This design was run with a modified .lib file in place of the original IHP SG13G2 PDK's. Gate delays, capacitances and power were changed (see the excerpt below), so these are not the results of the original IHP SG13G2. The PDK's .lef, .gds and wire RC files are unchanged.

[src/rtl/dwc_pkg.sv]
// Shared types and helpers for the data-width converters (wide-to-narrow unpacker,
// narrow-to-wide packer).
package dwc_pkg;

   typedef enum logic {
      EMPTY = 1'b0,
      DRAIN = 1'b1
   } dwc_unpack_state_e;

   // Word index width; a ratio of 1 still needs a 1-bit index to keep ports legal.
   function automatic int dwc_cw(input int ratio);
      return (ratio > 1) ? $clog2(ratio) : 1;
   endfunction

endpackage

[src/rtl/dwc_rsp_unpack.sv]
// Wide-to-narrow response unpacker: one IN_W beat in, up to RATIO OUT_W words out, 1 cycle
// latency, 1 word/cycle; a held word stalls intake, next beat loads on the last-word edge.
module dwc_rsp_unpack
   import dwc_pkg::*;
#(
   parameter int IN_W      = 128,
   parameter int OUT_W     = 32,
   parameter int RATIO     = IN_W / OUT_W,
   parameter bit MSW_FIRST = 1'b0,
   parameter int CW        = dwc_cw(RATIO)
) (
   input  logic             clk,
   input  logic             rst_n,
   input  logic             flush,
   input  logic             in_valid,
   output logic             in_ready,
   input  logic [IN_W-1:0]  in_data,
   input  logic [CW:0]      in_nwords,
   input  logic             in_err,
   output logic             out_valid,
   input  logic             out_ready,
   output logic [OUT_W-1:0] out_data,
   output logic             out_last,
   output logic             out_err
);

   localparam int          LW       = (IN_W > 1) ? $clog2(IN_W) : 1;
   localparam logic [CW:0] RATIO_NW = (CW+1)'(RATIO);
   localparam logic [CW:0] ONE_NW   = (CW+1)'(1);

   if ((OUT_W <= 0) || (IN_W % OUT_W != 0)) begin : g_bad_width
      $error("dwc_rsp_unpack: IN_W must be a positive integer multiple of OUT_W");
   end

   dwc_unpack_state_e state_q, state_d;
   logic [CW:0]       idx_q, idx_d;
   logic [IN_W-1:0]   buf_data_q, buf_data_d;
   logic              buf_err_q, buf_err_d;
   logic [CW:0]       buf_nw_q, buf_nw_d;
   logic              rdy_en_q;

   logic [CW:0]       nw_cap;
   logic [CW:0]       word_pos;
   logic [LW-1:0]     word_lsb;
   logic              drain;
   logic              last_word;
   logic              xfer;
   logic              accept;

   // in_ready stays low until the first edge after reset is released.
   always_ff @(posedge clk or negedge rst_n) begin
      if (!rst_n) begin
         state_q    <= EMPTY;
         idx_q      <= '0;
         buf_data_q <= '0;
         buf_err_q  <= 1'b0;
         buf_nw_q   <= '0;
         rdy_en_q   <= 1'b0;
      end else begin
         state_q    <= state_d;
         idx_q      <= idx_d;
         buf_data_q <= buf_data_d;
         buf_err_q  <= buf_err_d;
         buf_nw_q   <= buf_nw_d;
         rdy_en_q   <= 1'b1;
      end
   end

   always_comb begin
      state_d    = state_q;
      idx_d      = idx_q;
      buf_data_d = buf_data_q;
      buf_err_d  = buf_err_q;
      buf_nw_d   = buf_nw_q;

      // Zero means a full beat; oversize counts are clamped rather than trusted.
      nw_cap = in_nwords;
      if ((in_nwords == '0) || (in_nwords > RATIO_NW)) begin
         nw_cap = RATIO_NW;
      end

      drain     = (state_q == DRAIN);
      word_pos  = MSW_FIRST ? (RATIO_NW - ONE_NW - idx_q) : idx_q;
      word_lsb  = LW'(int'(word_pos) * OUT_W);
      last_word = (idx_q == (buf_nw_q - ONE_NW));

      out_valid = drain;
      out_data  = drain ? buf_data_q[word_lsb +: OUT_W] : '0;
      out_last  = drain && last_word;
      out_err   = drain && buf_err_q;

      xfer     = out_valid && out_ready;
      in_ready = rdy_en_q && !flush && ((state_q == EMPTY) || (xfer && out_last));
      accept   = in_valid && in_ready;

      unique case (state_q)
         EMPTY: begin
            if (accept) begin
               state_d = DRAIN;
            end
         end
         DRAIN: begin
            if (xfer) begin
               if (!last_word) begin
                  idx_d = idx_q + ONE_NW;
               end else if (!accept) begin
                  state_d = EMPTY;
                  idx_d   = '0;
               end
            end
         end
         default: state_d = EMPTY;
      endcase

      if (accept) begin
         buf_data_d = in_data;
         buf_err_d  = in_err;
         buf_nw_d   = nw_cap;
         idx_d      = '0;
      end

      // Flush discards the buffered beat even if its word was taken this cycle.
      if (flush) begin
         state_d = EMPTY;
         idx_d   = '0;
      end
   end

   always_ff @(posedge clk) begin
      if (rst_n && in_valid && in_ready) begin
         assert (in_nwords <= RATIO_NW)
            else $error("dwc_rsp_unpack: in_nwords %0d exceeds RATIO %0d", in_nwords, RATIO);
      end
   end

endmodule

[config.mk]
export PLATFORM = ihp-sg13g2
export DESIGN_NAME = dwc_rsp_unpack
export DESIGN_NICKNAME = d
export VERILOG_FILES = /design/src/rtl/dwc_pkg.sv /design/src/rtl/dwc_rsp_unpack.sv
export SDC_FILE = /design/constraint.sdc
export NUM_CORES = 1
export LEC_CHECK = 0
export ABC_AREA = 1
export BUFFER_PORTS_ARGS = -buffer_cell sg13g2_buf_2
export CAP_MARGIN = 30
export CORE_MARGIN = 25
export CORE_UTILIZATION = 41
export DETAILED_ROUTE_END_ITERATION = 6
export LIB_FILES = /design/modified/sg13g2_stdcell_typ_1p20V_25C.lib
export SLEW_MARGIN = 5
export SYNTH_ARGS = -nofsm -noshare
export SYNTH_HDL_FRONTEND = slang
export SYNTH_SLANG_ARGS = --single-unit
[constraint.sdc]
create_clock -name clk -period 1 [get_ports clk]
set_input_delay 0.05 -clock clk [delete_from_list [all_inputs] [get_ports clk]]
set_output_delay 0.05 -clock clk [all_outputs]
set_load 0.03 [all_outputs]
[ihp-sg13g2_excerpts/config.mk]
# Some lines of ihp-sg13g2/config.mk
# A value set with ?= is a default, which the design's own settings replace.
export DONT_USE_CELLS += \
sg13g2_lgcp_1 \
sg13g2_sighold \
sg13g2_slgcp_1 \
sg13g2_dfrbp_2
export MIN_ROUTING_LAYER    ?= Metal2
export MAX_ROUTING_LAYER    ?= Metal5
[ihp-sg13g2_excerpts/tech.lef]
# Some lines of ihp-sg13g2/lef/sg13g2_tech.lef
LAYER Metal1
  TYPE ROUTING ;
  DIRECTION HORIZONTAL ;
  PITCH 0.42 ;
  WIDTH 0.16 ;
END Metal1
LAYER Metal2
  TYPE ROUTING ;
  DIRECTION VERTICAL ;
  PITCH 0.48 ;
  WIDTH 0.20 ;
END Metal2
LAYER Metal3
  TYPE ROUTING ;
  DIRECTION HORIZONTAL ;
  PITCH 0.42 ;
  WIDTH 0.20 ;
END Metal3
LAYER Metal4
  TYPE ROUTING ;
  DIRECTION VERTICAL ;
  PITCH 0.48 ;
  WIDTH 0.20 ;
END Metal4
LAYER Metal5
  TYPE ROUTING ;
  DIRECTION HORIZONTAL ;
  PITCH 0.42 ;
  WIDTH 0.20 ;
END Metal5
# Some lines of ihp-sg13g2/lef/sg13g2_stdcell.lef
SITE CoreSite
  CLASS CORE ;
  SIZE 0.48 BY 3.78 ;
END CoreSite
[ihp-sg13g2_excerpts/setRC.tcl]
# Some lines of ihp-sg13g2/setRC.tcl
# Resistance in kohm and capacitance in pF, per um of wire. Final timing uses extracted values instead.
set_layer_rc -layer Metal2 -resistance 2.53519E-03 -capacitance 1.69121E-04
set_layer_rc -layer Metal3 -resistance 1.54329E-03 -capacitance 1.82832E-04
set_layer_rc -layer Metal4 -resistance 6.31424E-04 -capacitance 1.66454E-04
set_layer_rc -layer Metal5 -resistance 6.84051E-04 -capacitance 8.57431E-05
set_wire_rc -signal -resistance 2.07259E-03 -capacitance 1.73072E-04
set_wire_rc -clock -resistance 2.48603E-03 -capacitance 1.44812E-04
[ihp-sg13g2_excerpts/modified/cells.lib]
/* modified .lib (not the original values) */
/* An excerpt, not the whole library; the values are the modified ones that the flow read. Cells:
   for some kinds of gate, the type with the most instances after synthesis (run 1). Some cells of
   the worst setup path after synthesis (run 1) are included. Delay tables are given for some arcs
   of that path, cut to the rows and columns near its slews and loads. The other tables are samples,
   cut to their first index points. Everything else is left out. */
/* /design/modified/sg13g2_stdcell_typ_1p20V_25C.lib (modified) */
library (sg13g2_stdcell_typ_1p20V_25C) {
  delay_model : table_lookup;
  capacitive_load_unit (1,pf);
  leakage_power_unit : "1pW";
  time_unit : "1ns";
  voltage_unit : "1V";
  input_threshold_pct_fall : 50;
  input_threshold_pct_rise : 50;
  nom_voltage : 1.2;
  output_threshold_pct_fall : 50;
  output_threshold_pct_rise : 50;
  slew_lower_threshold_pct_fall : 20;
  slew_lower_threshold_pct_rise : 20;
  slew_upper_threshold_pct_fall : 80;
  slew_upper_threshold_pct_rise : 80;
  power_lut_template (POWER_7x7ds1) {
    variable_1 : input_transition_time;
    variable_2 : total_output_net_capacitance;
  }
  lu_table_template (TIMING_DELAY_7x7ds1) {
    variable_1 : input_net_transition;
    variable_2 : total_output_net_capacitance;
  }
  power_lut_template (passive_POWER_7x1ds1) {
    variable_1 : input_transition_time;
  }
  cell (sg13g2_a21oi_2) {
    area : 14.5152;
    cell_leakage_power : 183.157;
    pin (Y) {
      direction : "output";
      function : "!((A1*A2)+B1)";
      timing () {
        related_pin : "A1";
        timing_sense : negative_unate;
        timing_type : combinational;
        cell_fall (TIMING_DELAY_7x7ds1) {
          index_1 ("0.0186, 0.0966");
          index_2 ("0.001, 0.0468");
          values ( \
            "0.0299584, 0.110912", \
            "0.0528908, 0.145798" \
          );
        }
      }
      internal_power () {
        related_pin : "B1";
        rise_power (POWER_7x7ds1) {
          index_1 ("0.0186, 0.0966, 0.174");
          index_2 ("0.001, 0.0468, 0.078");
          values ( \
            "0.00591162, 0.00727162, 0.00716077", \
            "0.00589334, 0.00668337, 0.00661292", \
            "0.00651745, 0.0063575, 0.00655353" \
          );
        }
      }
    }
    pin (A1) {
      direction : "input";
      capacitance : 0.00488295;
    }
    pin (A2) {
      direction : "input";
      capacitance : 0.00510744;
    }
    pin (B1) {
      direction : "input";
      capacitance : 0.00473769;
    }
  }
  cell (sg13g2_and2_1) {
    area : 9.072;
    cell_leakage_power : 85.3182;
    pin (X) {
      direction : "output";
      function : "(A*B)";
      timing () {
        related_pin : "A";
        timing_sense : positive_unate;
        timing_type : combinational;
        cell_rise (TIMING_DELAY_7x7ds1) {
          index_1 ("0.0186, 0.0966, 0.174");
          index_2 ("0.001, 0.0234, 0.039");
          values ( \
            "0.0543639, 0.110767, 0.146604", \
            "0.0807595, 0.137961, 0.173735", \
            "0.098081, 0.15596, 0.191919" \
          );
        }
      }
    }
    pin (A) {
      direction : "input";
      capacitance : 0.00205947;
    }
    pin (B) {
      direction : "input";
      capacitance : 0.00205426;
    }
  }
  cell (sg13g2_buf_1) {
    area : 7.2576;
    cell_leakage_power : 116.936;
    pin (X) {
      direction : "output";
      function : "A";
    }
    pin (A) {
      direction : "input";
      capacitance : 0.00185598;
    }
  }
  cell (sg13g2_buf_16) {
    area : 45.36;
    pin (X) {
      direction : "output";
      function : "A";
      timing () {
        related_pin : "A";
        timing_sense : positive_unate;
        timing_type : combinational;
        cell_fall (TIMING_DELAY_7x7ds1) {
          index_1 ("0.0186, 0.0966");
          index_2 ("0.001, 0.3744");
          values ( \
            "0.0511295, 0.104944", \
            "0.0811272, 0.135989" \
          );
        }
      }
    }
    pin (A) {
      direction : "input";
      capacitance : 0.0139809;
    }
  }
  cell (sg13g2_dfrbpq_1) {
    area : 48.9888;
    cell_leakage_power : 490.095;
    pin (Q) {
      direction : "output";
      function : "IQ";
      timing () {
        related_pin : "CLK";
        timing_sense : non_unate;
        timing_type : rising_edge;
        cell_rise (TIMING_DELAY_7x7ds1) {
          index_1 ("0.0186, 0.0966");
          index_2 ("0.001, 0.0234");
          values ( \
            "0.135991, 0.192754", \
            "0.168678, 0.225941" \
          );
        }
      }
    }
    pin (CLK) {
      direction : "input";
      capacitance : 0.0025758;
      internal_power () {
        rise_power (passive_POWER_7x1ds1) {
          index_1 ("0.0186, 0.0966");
          values ( \
            "0.0131457, 0.012686" \
          );
        }
      }
    }
    pin (D) {
      direction : "input";
      capacitance : 0.00132025;
    }
    pin (RESET_B) {
      direction : "input";
      capacitance : 0.00473059;
    }
    ff (IQ,IQN) {
      clear : "RESET_B'";
      clocked_on : "CLK";
      next_state : "D";
    }
  }
  cell (sg13g2_inv_1) {
    area : 5.4432;
    cell_leakage_power : 48.5125;
    pin (Y) {
      direction : "output";
      function : "!(A)";
    }
    pin (A) {
      direction : "input";
      capacitance : 0.00252336;
    }
  }
  cell (sg13g2_inv_8) {
    area : 18.144;
    pin (Y) {
      direction : "output";
      function : "!(A)";
      timing () {
        related_pin : "A";
        timing_sense : negative_unate;
        timing_type : combinational;
        cell_fall (TIMING_DELAY_7x7ds1) {
          index_1 ("0.0186, 0.0966");
          index_2 ("0.001, 0.1872");
          values ( \
            "0.016734, 0.0759301", \
            "0.032639, 0.12378" \
          );
        }
      }
    }
    pin (A) {
      direction : "input";
      capacitance : 0.0197566;
    }
  }
  cell (sg13g2_nand2_1) {
    area : 7.2576;
    cell_leakage_power : 48.7474;
    pin (Y) {
      direction : "output";
      function : "!(A*B)";
      timing () {
        related_pin : "A";
        timing_sense : negative_unate;
        timing_type : combinational;
        cell_rise (TIMING_DELAY_7x7ds1) {
          index_1 ("0.0186, 0.0966");
          index_2 ("0.001, 0.0234");
          values ( \
            "0.0268072, 0.102495", \
            "0.0515726, 0.152825" \
          );
        }
      }
    }
    pin (A) {
      direction : "input";
      capacitance : 0.00297251;
    }
    pin (B) {
      direction : "input";
      capacitance : 0.00306746;
    }
  }
  cell (sg13g2_nor2_1) {
    area : 7.2576;
    cell_leakage_power : 72.1434;
    pin (Y) {
      direction : "output";
      function : "!(A+B)";
      timing () {
        related_pin : "A";
        timing_sense : negative_unate;
        timing_type : combinational;
        cell_fall (TIMING_DELAY_7x7ds1) {
          index_1 ("0.0186, 0.0966");
          index_2 ("0.001, 0.0234, 0.039");
          values ( \
            "0.0206205, 0.0628608, 0.0912307", \
            "0.0421781, 0.101063, 0.131548" \
          );
        }
      }
      internal_power () {
        related_pin : "B";
        rise_power (POWER_7x7ds1) {
          index_1 ("0.0186, 0.0966");
          index_2 ("0.001, 0.0234");
          values ( \
            "0.0031776, 0.00377194", \
            "0.00305894, 0.00341162" \
          );
        }
      }
    }
    pin (A) {
      direction : "input";
      capacitance : 0.00294946;
    }
    pin (B) {
      direction : "input";
      capacitance : 0.00283149;
    }
  }
  cell (sg13g2_nor2_2) {
    area : 10.8864;
    pin (Y) {
      direction : "output";
      function : "!(A+B)";
      timing () {
        related_pin : "A";
        timing_sense : negative_unate;
        timing_type : combinational;
        cell_fall (TIMING_DELAY_7x7ds1) {
          index_1 ("0.0186, 0.0966, 0.174");
          index_2 ("0.001, 0.0234");
          values ( \
            "0.0193887, 0.0416699", \
            "0.0400897, 0.0754121", \
            "0.0517329, 0.0982262" \
          );
        }
      }
    }
    pin (A) {
      direction : "input";
      capacitance : 0.00562922;
    }
    pin (B) {
      direction : "input";
      capacitance : 0.00543619;
    }
  }
  cell (sg13g2_nor3_2) {
    area : 16.3296;
    pin (Y) {
      direction : "output";
      function : "!(A+B+C)";
      timing () {
        related_pin : "C";
        timing_sense : negative_unate;
        timing_type : combinational;
        cell_rise (TIMING_DELAY_7x7ds1) {
          index_1 ("0.0186, 0.0966");
          index_2 ("0.001, 0.0468");
          values ( \
            "0.0379643, 0.207891", \
            "0.0570125, 0.231928" \
          );
        }
      }
    }
    pin (A) {
      direction : "input";
      capacitance : 0.0055869;
    }
    pin (B) {
      direction : "input";
      capacitance : 0.00557925;
    }
    pin (C) {
      direction : "input";
      capacitance : 0.00540469;
    }
  }
  cell (sg13g2_o21ai_1) {
    area : 9.072;
    cell_leakage_power : 81.0496;
    pin (Y) {
      direction : "output";
      function : "!((A1+A2)*B1)";
      timing () {
        related_pin : "A1";
        timing_sense : negative_unate;
        timing_type : combinational;
        cell_rise (TIMING_DELAY_7x7ds1) {
          index_1 ("0.0186, 0.0966");
          index_2 ("0.001, 0.0234");
          values ( \
            "0.070852, 0.237045", \
            "0.101069, 0.271394" \
          );
        }
      }
    }
    pin (A1) {
      direction : "input";
      capacitance : 0.00313554;
    }
    pin (A2) {
      direction : "input";
      capacitance : 0.00310676;
    }
    pin (B1) {
      direction : "input";
      capacitance : 0.00298496;
    }
  }
  cell (sg13g2_tiehi) {
    area : 7.2576;
    cell_leakage_power : 38.3236;
    pin (L_HI) {
      direction : "output";
      function : "1";
    }
  }
}
(results with the modified .lib)
=== Use of the excerpt's cells after synthesis (run 1) ===
{| class="wikitable"
|+ Instances and area
! cell type !! number !! total area (um^2)
|-
| nor2_1 || 146 || 1059.6
|-
| inv_1 || 143 || 778.4
|-
| dfrbpq_1 || 137 || 6711.5
|-
| a21oi_2 || 104 || 1509.6
|-
| o21ai_1 || 32 || 290.3
|-
| buf_1 || 19 || 137.9
|-
| buf_16 || 12 || 544.3
|-
| nor2_2 || 6 || 65.3
|-
| nand2_1 || 4 || 29.0
|-
| inv_8 || 3 || 54.4
|-
| nor3_2 || 2 || 32.7
|-
| and2_1 || 1 || 9.1
|-
| tiehi || 1 || 7.3
|-
| other types (7) || 163 || 1778.7
|-
| total || 773 || 13008.0
|}

=== Worst setup path after synthesis (run 1), arc by arc ===
No wires, ideal clock.

* Path kind: register to register
* Clock arrival at the launching flip-flop: 0.0000 ns

{| class="wikitable"
|+ Arc by arc
! cell type !! pins !! transitions !! input slew (ns) !! fanout !! load (pF) !! arc delay (ns)
|-
| dfrbpq_1 || CLK -> Q || rise -> rise || 0.0000 || 1 || 0.0071 || 0.1437
|-
| buf_8 || A -> X || rise -> rise || 0.0354 || 8 || 0.0392 || 0.0640
|-
| inv_8 || A -> Y || rise -> fall || 0.0272 || 5 || 0.0167 || 0.0238
|-
| nor2_2 || B -> Y || fall -> rise || 0.0151 || 2 || 0.0084 || 0.0431
|-
| nor2_1 || A -> Y || rise -> fall || 0.0443 || 1 || 0.0053 || 0.0369
|-
| nor2_2 || B -> Y || fall -> rise || 0.0263 || 1 || 0.0056 || 0.0388
|-
| nor2_2 || A -> Y || rise -> fall || 0.0364 || 2 || 0.0080 || 0.0320
|-
| nor2_2 || B -> Y || fall -> rise || 0.0231 || 2 || 0.0077 || 0.0435
|-
| a21oi_2 || A1 -> Y || rise -> fall || 0.0419 || 3 || 0.0105 || 0.0544
|-
| nor3_2 || C -> Y || fall -> rise || 0.0445 || 1 || 0.0071 || 0.0673
|-
| buf_8 || A -> X || rise -> rise || 0.0702 || 4 || 0.0486 || 0.0808
|-
| inv_8 || A -> Y || rise -> fall || 0.0319 || 7 || 0.0242 || 0.0275
|-
| buf_8 || A -> X || fall -> fall || 0.0188 || 10 || 0.0376 || 0.0615
|-
| buf_16 || A -> X || fall -> fall || 0.0239 || 10 || 0.0503 || 0.0603
|-
| a21oi_2 || A2 -> Y || fall -> rise || 0.0207 || 1 || 0.0013 || 0.0437
|}

* Arrival: 0.8213 ns
* Data required time: 0.8975 ns
* Path slack: 0.0762 ns

(results with the modified .lib)
==> results of run 1 <==
[tightest hold or removal path, stage by stage]
cell	delay (ns)
buf_2	0.05
inv_1	0.06
nor3_2	0.05
buf_8	0.08
a21oi_2	0.05
[layer usage]
layer   wire (um)  track usage  up-vias
Metal1          -            -     3597
Metal2      20600        0.231     3234
Metal3      14400        0.131      178
Metal5          2            0        -
Metal4       1510      0.00304        2
[per-stage QoR]
step                      area [um2]  utilization  power (uW)  setup TNS, ns
after floorplan                13000            -       12800              0
after global placement         14600        0.472       13700         -15.47
after detailed placement       14600        0.472       13700         -18.84
after CTS                      20900        0.677       22300         -10.85
after global routing           22500        0.729       23800         -24.79
final                          22500        0.729       23100         -15.81
[worst min-delay path by stage]
stage | slack, ns | cells after the start | to
floorplan | 0.13 | 0 | buf_data_q[0]
global placement | 0.19 | 3 | buf_data_q[8]
detailed placement | 0.19 | 3 | buf_data_q[113]
CTS | 0.04 | 5 | out_valid
global route | 0.10 | 5 | buf_data_q[59]
finish | 0.12 | 5 | buf_data_q[59]
[synthesized netlist by cell type]
cell	n	area (um2)
nand2_1	4	29.0
buf_1	19	138
and2_1	1	9.07
nor2b_1	3	27.2
a21oi_2	104	1510
inv_8	3	54.4
nor3_1	10	90.7
buf_4	5	72.6
buf_8	15	354
inv_1	143	778
dfrbpq_1	137	6710
tiehi	1	7.26
nor2_1	146	1060
nor2_2	6	65.3
a22oi_1	32	347
a21oi_1	97	880
inv_2	1	7.26
nor3_2	2	32.7
buf_16	12	544
o21ai_1	32	290
[cell families after synthesis]
logic type             Yosys count  synth area share
and+or+nand+nor                172             0.101
other                            1          0.000558
DFF                            137             0.516
AOI/OAI and AO/OA              265             0.233
buffers and inverters          198             0.150
[cells in the final DEF, fill, tap and decap left out]
cell type,instances
nor2b_1,2
dfrbpq_2,3
nand2_1,3
nor3_2,6
buf_4,21
nor3_1,6
dlygate4sd3_1,134
buf_1,51
a22oi_1,32
o21ai_1,32
tiehi,1
a21oi_1,44
inv_16,1
buf_2,166
buf_8,92
nand2_2,1
and2_1,1
dfrbpq_1,134
buf_16,74
inv_8,2
nor2_2,96
nor2_1,56
inv_1,151
inv_2,2
a21oi_2,157
nor2b_2,1
[area by class of cell]
type / instances / share of cell area
clock buffers: 49 / 0.0668
tie cells: 1 / 0.000322
repair buffers: 489 / 0.373
multi-input cells: 437 / 0.222
flip-flops and latches: 137 / 0.298
inverters: 147 / 0.0381
clock inverters: 9 / 0.00218
[flip-flops by register name, summed over array words and instances (netlist names)]
signal and count:
idx_q 3, out_valid 1, buf_data_q 128, buf_nw_q 3
rdy_en_q 1, buf_err_q 1
[what timing repair did]
action / in CTS / in global routing
pin swaps: 43 / 49
setup buffers: 26 / 25
setup endpoints to repair: 169 / 170
hold buffers: 134 / 0
endpoints found under the hold margin: 136 / 0
resized for setup: 337 / 173
[power by group through the flow]
stage / logic, uW / registers, uW / clock network [uW]
global placement: 2860 / 10800 / 0
finish: 5040 / 10900 / 7160
global route: 5380 / 11000 / 7460
CTS: 4290 / 10800 / 7200
floorplan: 2070 / 10700 / 0
detailed placement: 2890 / 10800 / 0
==> results.py, run 1 <==
metrics = {
    "die": {
        "rows": 46,
        "start_util": 0.421,
        "io_pins": 173,
        "coreArea_mm2": 0.0309,
        "taps": 0,
        "die_y_um": 228,
        "die_w_um": 228,
        "die_area_mm2": 0.0520,
    },
    "global_route": {
        "antenna_found_initial": 0,
        "grt_pass1_vias": 7390,
        "grt_max_degree": 17,
        "grt_overflow_total": 0,
        "track_usage": 0.0884,
        "grt_pass1_wl_um": 52000,
    },
    "detailed_routing": {
        "drtIter0Drc": 325,
        "post_drt_wl_per_cell_um": 28.8,
        "vias": 7011,
        "firstDrtPassIters": 4,
        "antenna_left": 0,
        "routed_wl_um": 36500,
        "drc": 0,
        "avgViaCountPerCell": 5.52,
    },
    "yosys": {
        "synth_nets": 910,
        "synth.distinct_cells": 20,
        "ys_warn_count": 1,
        "syn_inst": 773,
        "synth-seq-cells": 137,
        "syn-cell-area_mm2": 0.0130,
        "avgSynthCellArea_um2": 16.8,
        "ys_seq_area_frac": 0.516,
    },
    "worst_setup_path": {
        "worstReg2RegStart": "idx_q[1]",
        "cp_max_fo": 7,
        "worstPathRequired_ns": 0.95,
        "path_depth": 10,
        "cp-start-kind": "flop",
        "arrival_ns": 1.16,
        "r2r_cells": 14,
        "path_common_cell": "buf_16",
        "reg2reg_setup_slack_ns": -0.14,
        "path_cells": "inv_8, buf_16, buf_16, buf_16, buf_16, buf_16, a21oi_2, o21ai_1, a21oi_1, buf_4",
        "worstSetupStartpoint": "idx_q[0]",
        "cp-endpoint": "out_data[9]",
        "critical_path.endpoint_type": "output port",
        "cpPeakStageDelay_ns": 0.19,
        "critPathTopFamily": "buffers and inverters",
        "path_class": "flop to output port",
        "crit_buf_inv": 7,
        "crit_slowest_cell": "dfrbpq_2",
        "reg2reg_to": "buf_data_q[97]",
    },
    "sta": {
        "finalCritPeriodShare": 1.21,
        "hold_slack_ns": 0.120,
        "fin_crit_ns": 1.21,
        "timing_hold_violations_final": 0,
        "finalSetupViolCount": 169,
        "finClkSkew_ns": 0.00783,
        "fmax_mhz": 824,
        "tightestPinTransition_ns": 0.201,
        "relSlewSlack": 0.920,
        "fin_ws_ns": -0.213,
        "drv_fanout": 1,
        "rsz0062_at_grt": "yes",
        "slew_violations": 0,
    },
    "placed_design": {
        "preCtsSetupSlack_ns": -0.192,
        "dp_cells": 1035,
        "place_hpwl_um": 22900,
        "numPortBuffers": 172,
        "place_congestion": 0.551,
    },
    "min_path": {
        "min_from": "in_valid",
        "hp-class": "input pin to flop",
    },
    "final_layout": {
        "area.growth.synth_to_final_pct": 73.1,
        "diodes": 0,
        "multi_input_area_mm2": 0.00499,
        "drive_gt1_frac": 0.490,
        "regArea_mm2": 0.00672,
        "fill_cells": 1196,
        "stdcell_count": 1269,
        "nets": 1399,
    },
    "cts": {
        "cts_buffers": 49,
        "clkTransAtPathRegs_ns": 0.02,
        "clock_path_buffers": 3,
        "insertion_delay_ns": 0.27,
        "root_buffer": "buf_8",
        "cts_tree": "built",
        "htreeDepth": 5,
        "cts.sinks": 137,
    },
    "power": {
        "power_frac_seq": 0.471,
        "p_per_area_mw_per_mm2": 1030,
        "p_comb_frac": 0.218,
        "peakVddDrop_uv": 15000,
        "p_sw_frac": 0.185,
        "switchingPower_uw": 4270,
        "clockPowerShare": 0.310,
        "p_leak_uw": 0.696,
        "p_int_uw": 18800,
    },
    "status": {
        "failed_checks": "fanout limit, setup timing",
        "outcome": "complete, but fails checks",
    },
    "run": {
        "drv_cap": 0,
    },
}
Note: power is estimated with default switching activity, not from simulation.
==> inputs of run 2 (changes only) <==
Settings changed: GPL_TIMING_DRIVEN from default to 1, SETUP_SLACK_MARGIN from default to 0.02.
(results with the modified .lib)
==> results.py, run 2 (same netlist as run 1, synthesis figures left out) <==
metrics = {
    "status": {
        "outcome": "complete, but fails checks",
        "failed_checks": "fanout limit, setup timing",
    },
    "detailed_routing": {
        "antenna_left": 0,
        "firstDrtPassIters": 4,
        "wl_metal2_um": 20300,
        "drc": 0,
        "wl_metal4_um": 1340,
        "routed_wl_um": 36000,
        "vias": 7044,
        "post_drt_wl_per_cell_um": 28.4,
        "avgViaCountPerCell": 5.56,
        "drtIter0Drc": 361,
        "metal3WireLength_um": 14300,
    },
    "die": {
        "die_w_um": 228,
        "die_y_um": 228,
        "taps": 0,
        "die_area_mm2": 0.0520,
        "rows": 46,
        "start_util": 0.421,
        "io_pins": 173,
        "coreArea_mm2": 0.0309,
    },
    "placed_design": {
        "numPortBuffers": 172,
        "place_hpwl_um": 22900,
        "dp_cells": 1035,
        "place_congestion": 0.551,
    },
    "final_layout": {
        "diodes": 0,
        "stdcell_count": 1266,
        "drive_gt1_frac": 0.467,
        "largest_register_ffs": 128,
        "fin_util": 0.713,
        "largest-register": "buf_data_q",
        "nets": 1396,
        "area.growth.synth_to_final_pct": 69.1,
        "top_regs": "buf_data_q (128), buf_nw_q (3), idx_q (3)",
        "final_common_cell": "buf_2",
        "final_cell_mix": "168 x buf_2, 157 x a21oi_2, 151 x inv_1",
    },
    "global_route": {
        "grt_pass1_wl_um": 52100,
        "grt_pass1_vias": 7375,
        "track_usage": 0.0886,
        "antenna_found_initial": 0,
        "grt_overflow_total": 0,
        "grt_max_degree": 17,
    },
    "sta": {
        "finalCritPeriodShare": 1.15,
        "fin_crit_ns": 1.15,
        "relSlewSlack": 0.915,
        "finalSetupViolCount": 169,
        "fin_ws_ns": -0.153,
        "fmax_mhz": 868,
        "rsz0062_at_grt": "yes",
        "hold_slack_ns": 0.115,
        "timing_hold_violations_final": 0,
        "drv_fanout": 1,
        "fin_tns_setup_ns": -15.74,
        "finClkSkew_ns": 0.00792,
        "slew_violations": 0,
        "tightestPinTransition_ns": 0.212,
    },
    "run": {
        "drv_cap": 0,
    },
    "power": {
        "power_frac_seq": 0.472,
        "p_comb_frac": 0.215,
        "p_leak_uw": 0.700,
        "p_per_area_mw_per_mm2": 1040,
        "peakVddDrop_uv": 11800,
        "p_int_uw": 18700,
        "p_total_uw": 23000,
        "switchingPower_uw": 4240,
        "clockPowerShare": 0.312,
        "p_sw_frac": 0.185,
    },
    "cts": {
        "insertion_delay_ns": 0.27,
        "clock_path_buffers": 3,
        "cts.sinks": 137,
        "clkTransAtPathRegs_ns": 0.02,
        "cts_tree": "built",
        "htreeDepth": 5,
        "root_buffer": "buf_8",
        "cts_buffers": 49,
    },
    "worst_setup_path": {
        "cp-start-kind": "flop",
        "critical_path.endpoint_type": "output port",
        "cp_max_fo": 8,
        "path_class": "flop to output port",
        "arrival_ns": 1.10,
        "worstPathRequired_ns": 0.95,
    },
    "min_path": {
        "hp-class": "input pin to flop",
    },
}
==> run 2: metrics by stage <==
stage,instance area (um2),worst slack [ns]
global route,22000,-0.241
detailed placement,14600,-0.192
floorplan,13000,0.0762
CTS,21000,-0.115
finish,22000,-0.153
global placement,14600,-0.150
==> run 2: final timing paths <==
kind / depth (start not counted) / slack, ns / to / start
setup / recovery: 10 / -0.15 / out_data[12] / idx_q[0]
hold / removal: 5 / 0.12 / buf_data_q[59] / in_valid
setup reg to reg: 14 / -0.14 / buf_data_q[15] / idx_q[1]
hold reg to reg: 2 / 0.25 / buf_data_q[0] / buf_data_q[0]
max in group asynchronous: 5 / 0.31 / buf_data_q[51] / rst_n
min in group asynchronous: 2 / 0.28 / buf_data_q[3] / rst_n
==> run 2: power groups by stage <==
stage               clock [uW]  sequential (uW)  combinational, uW
floorplan                    0            10700               2070
global placement             0            10800               2860
detailed placement           0            10800               2890
CTS                       7200            10800               4320
global route              7470            10900               5290
finish                    7180            10800               4940
==> run 2: worst max-delay path, stage by stage (launching register included) <==
cell and delay [ns]:
dfrbpq_2 0.19, inv_8 0.03, buf_16 0.06, buf_16 0.06, buf_16 0.06, buf_16 0.06, buf_16 0.06, a21oi_1 0.08
o21ai_1 0.08, a21oi_1 0.06, buf_4 0.10
==> run 2: routing by layer <==
layer / GRT usage / part of all wire
Metal5: 0 / 0
Metal4: 0.00347 / 0.037
Metal3: 0.131 / 0.40
Metal2: 0.231 / 0.56
==> run 2: cell type report <==
| type | count | area, um2 |
|---|---|---|
| sequential | 137 | 6720 |
| inverter | 147 | 858 |
| tie | 1 | 7.26 |
| multi-input combinational | 437 | 4890 |
| clock buffer | 49 | 1500 |
| timing repair buffer | 486 | 7980 |
| clock inverter | 9 | 49.0 |
| fill | 1231 | 8880 |
==> run 2: what timing repair did <==
| item | in CTS | in global routing |
|---|---|---|
| pin swaps | 46 | 36 |
| endpoints found under the setup margin | 169 | 170 |
| hold buffers | 134 | 0 |
| setup buffers | 30 | 18 |
| gates resized for setup | 341 | 117 |
| endpoints found under the hold margin | 136 | 0 |
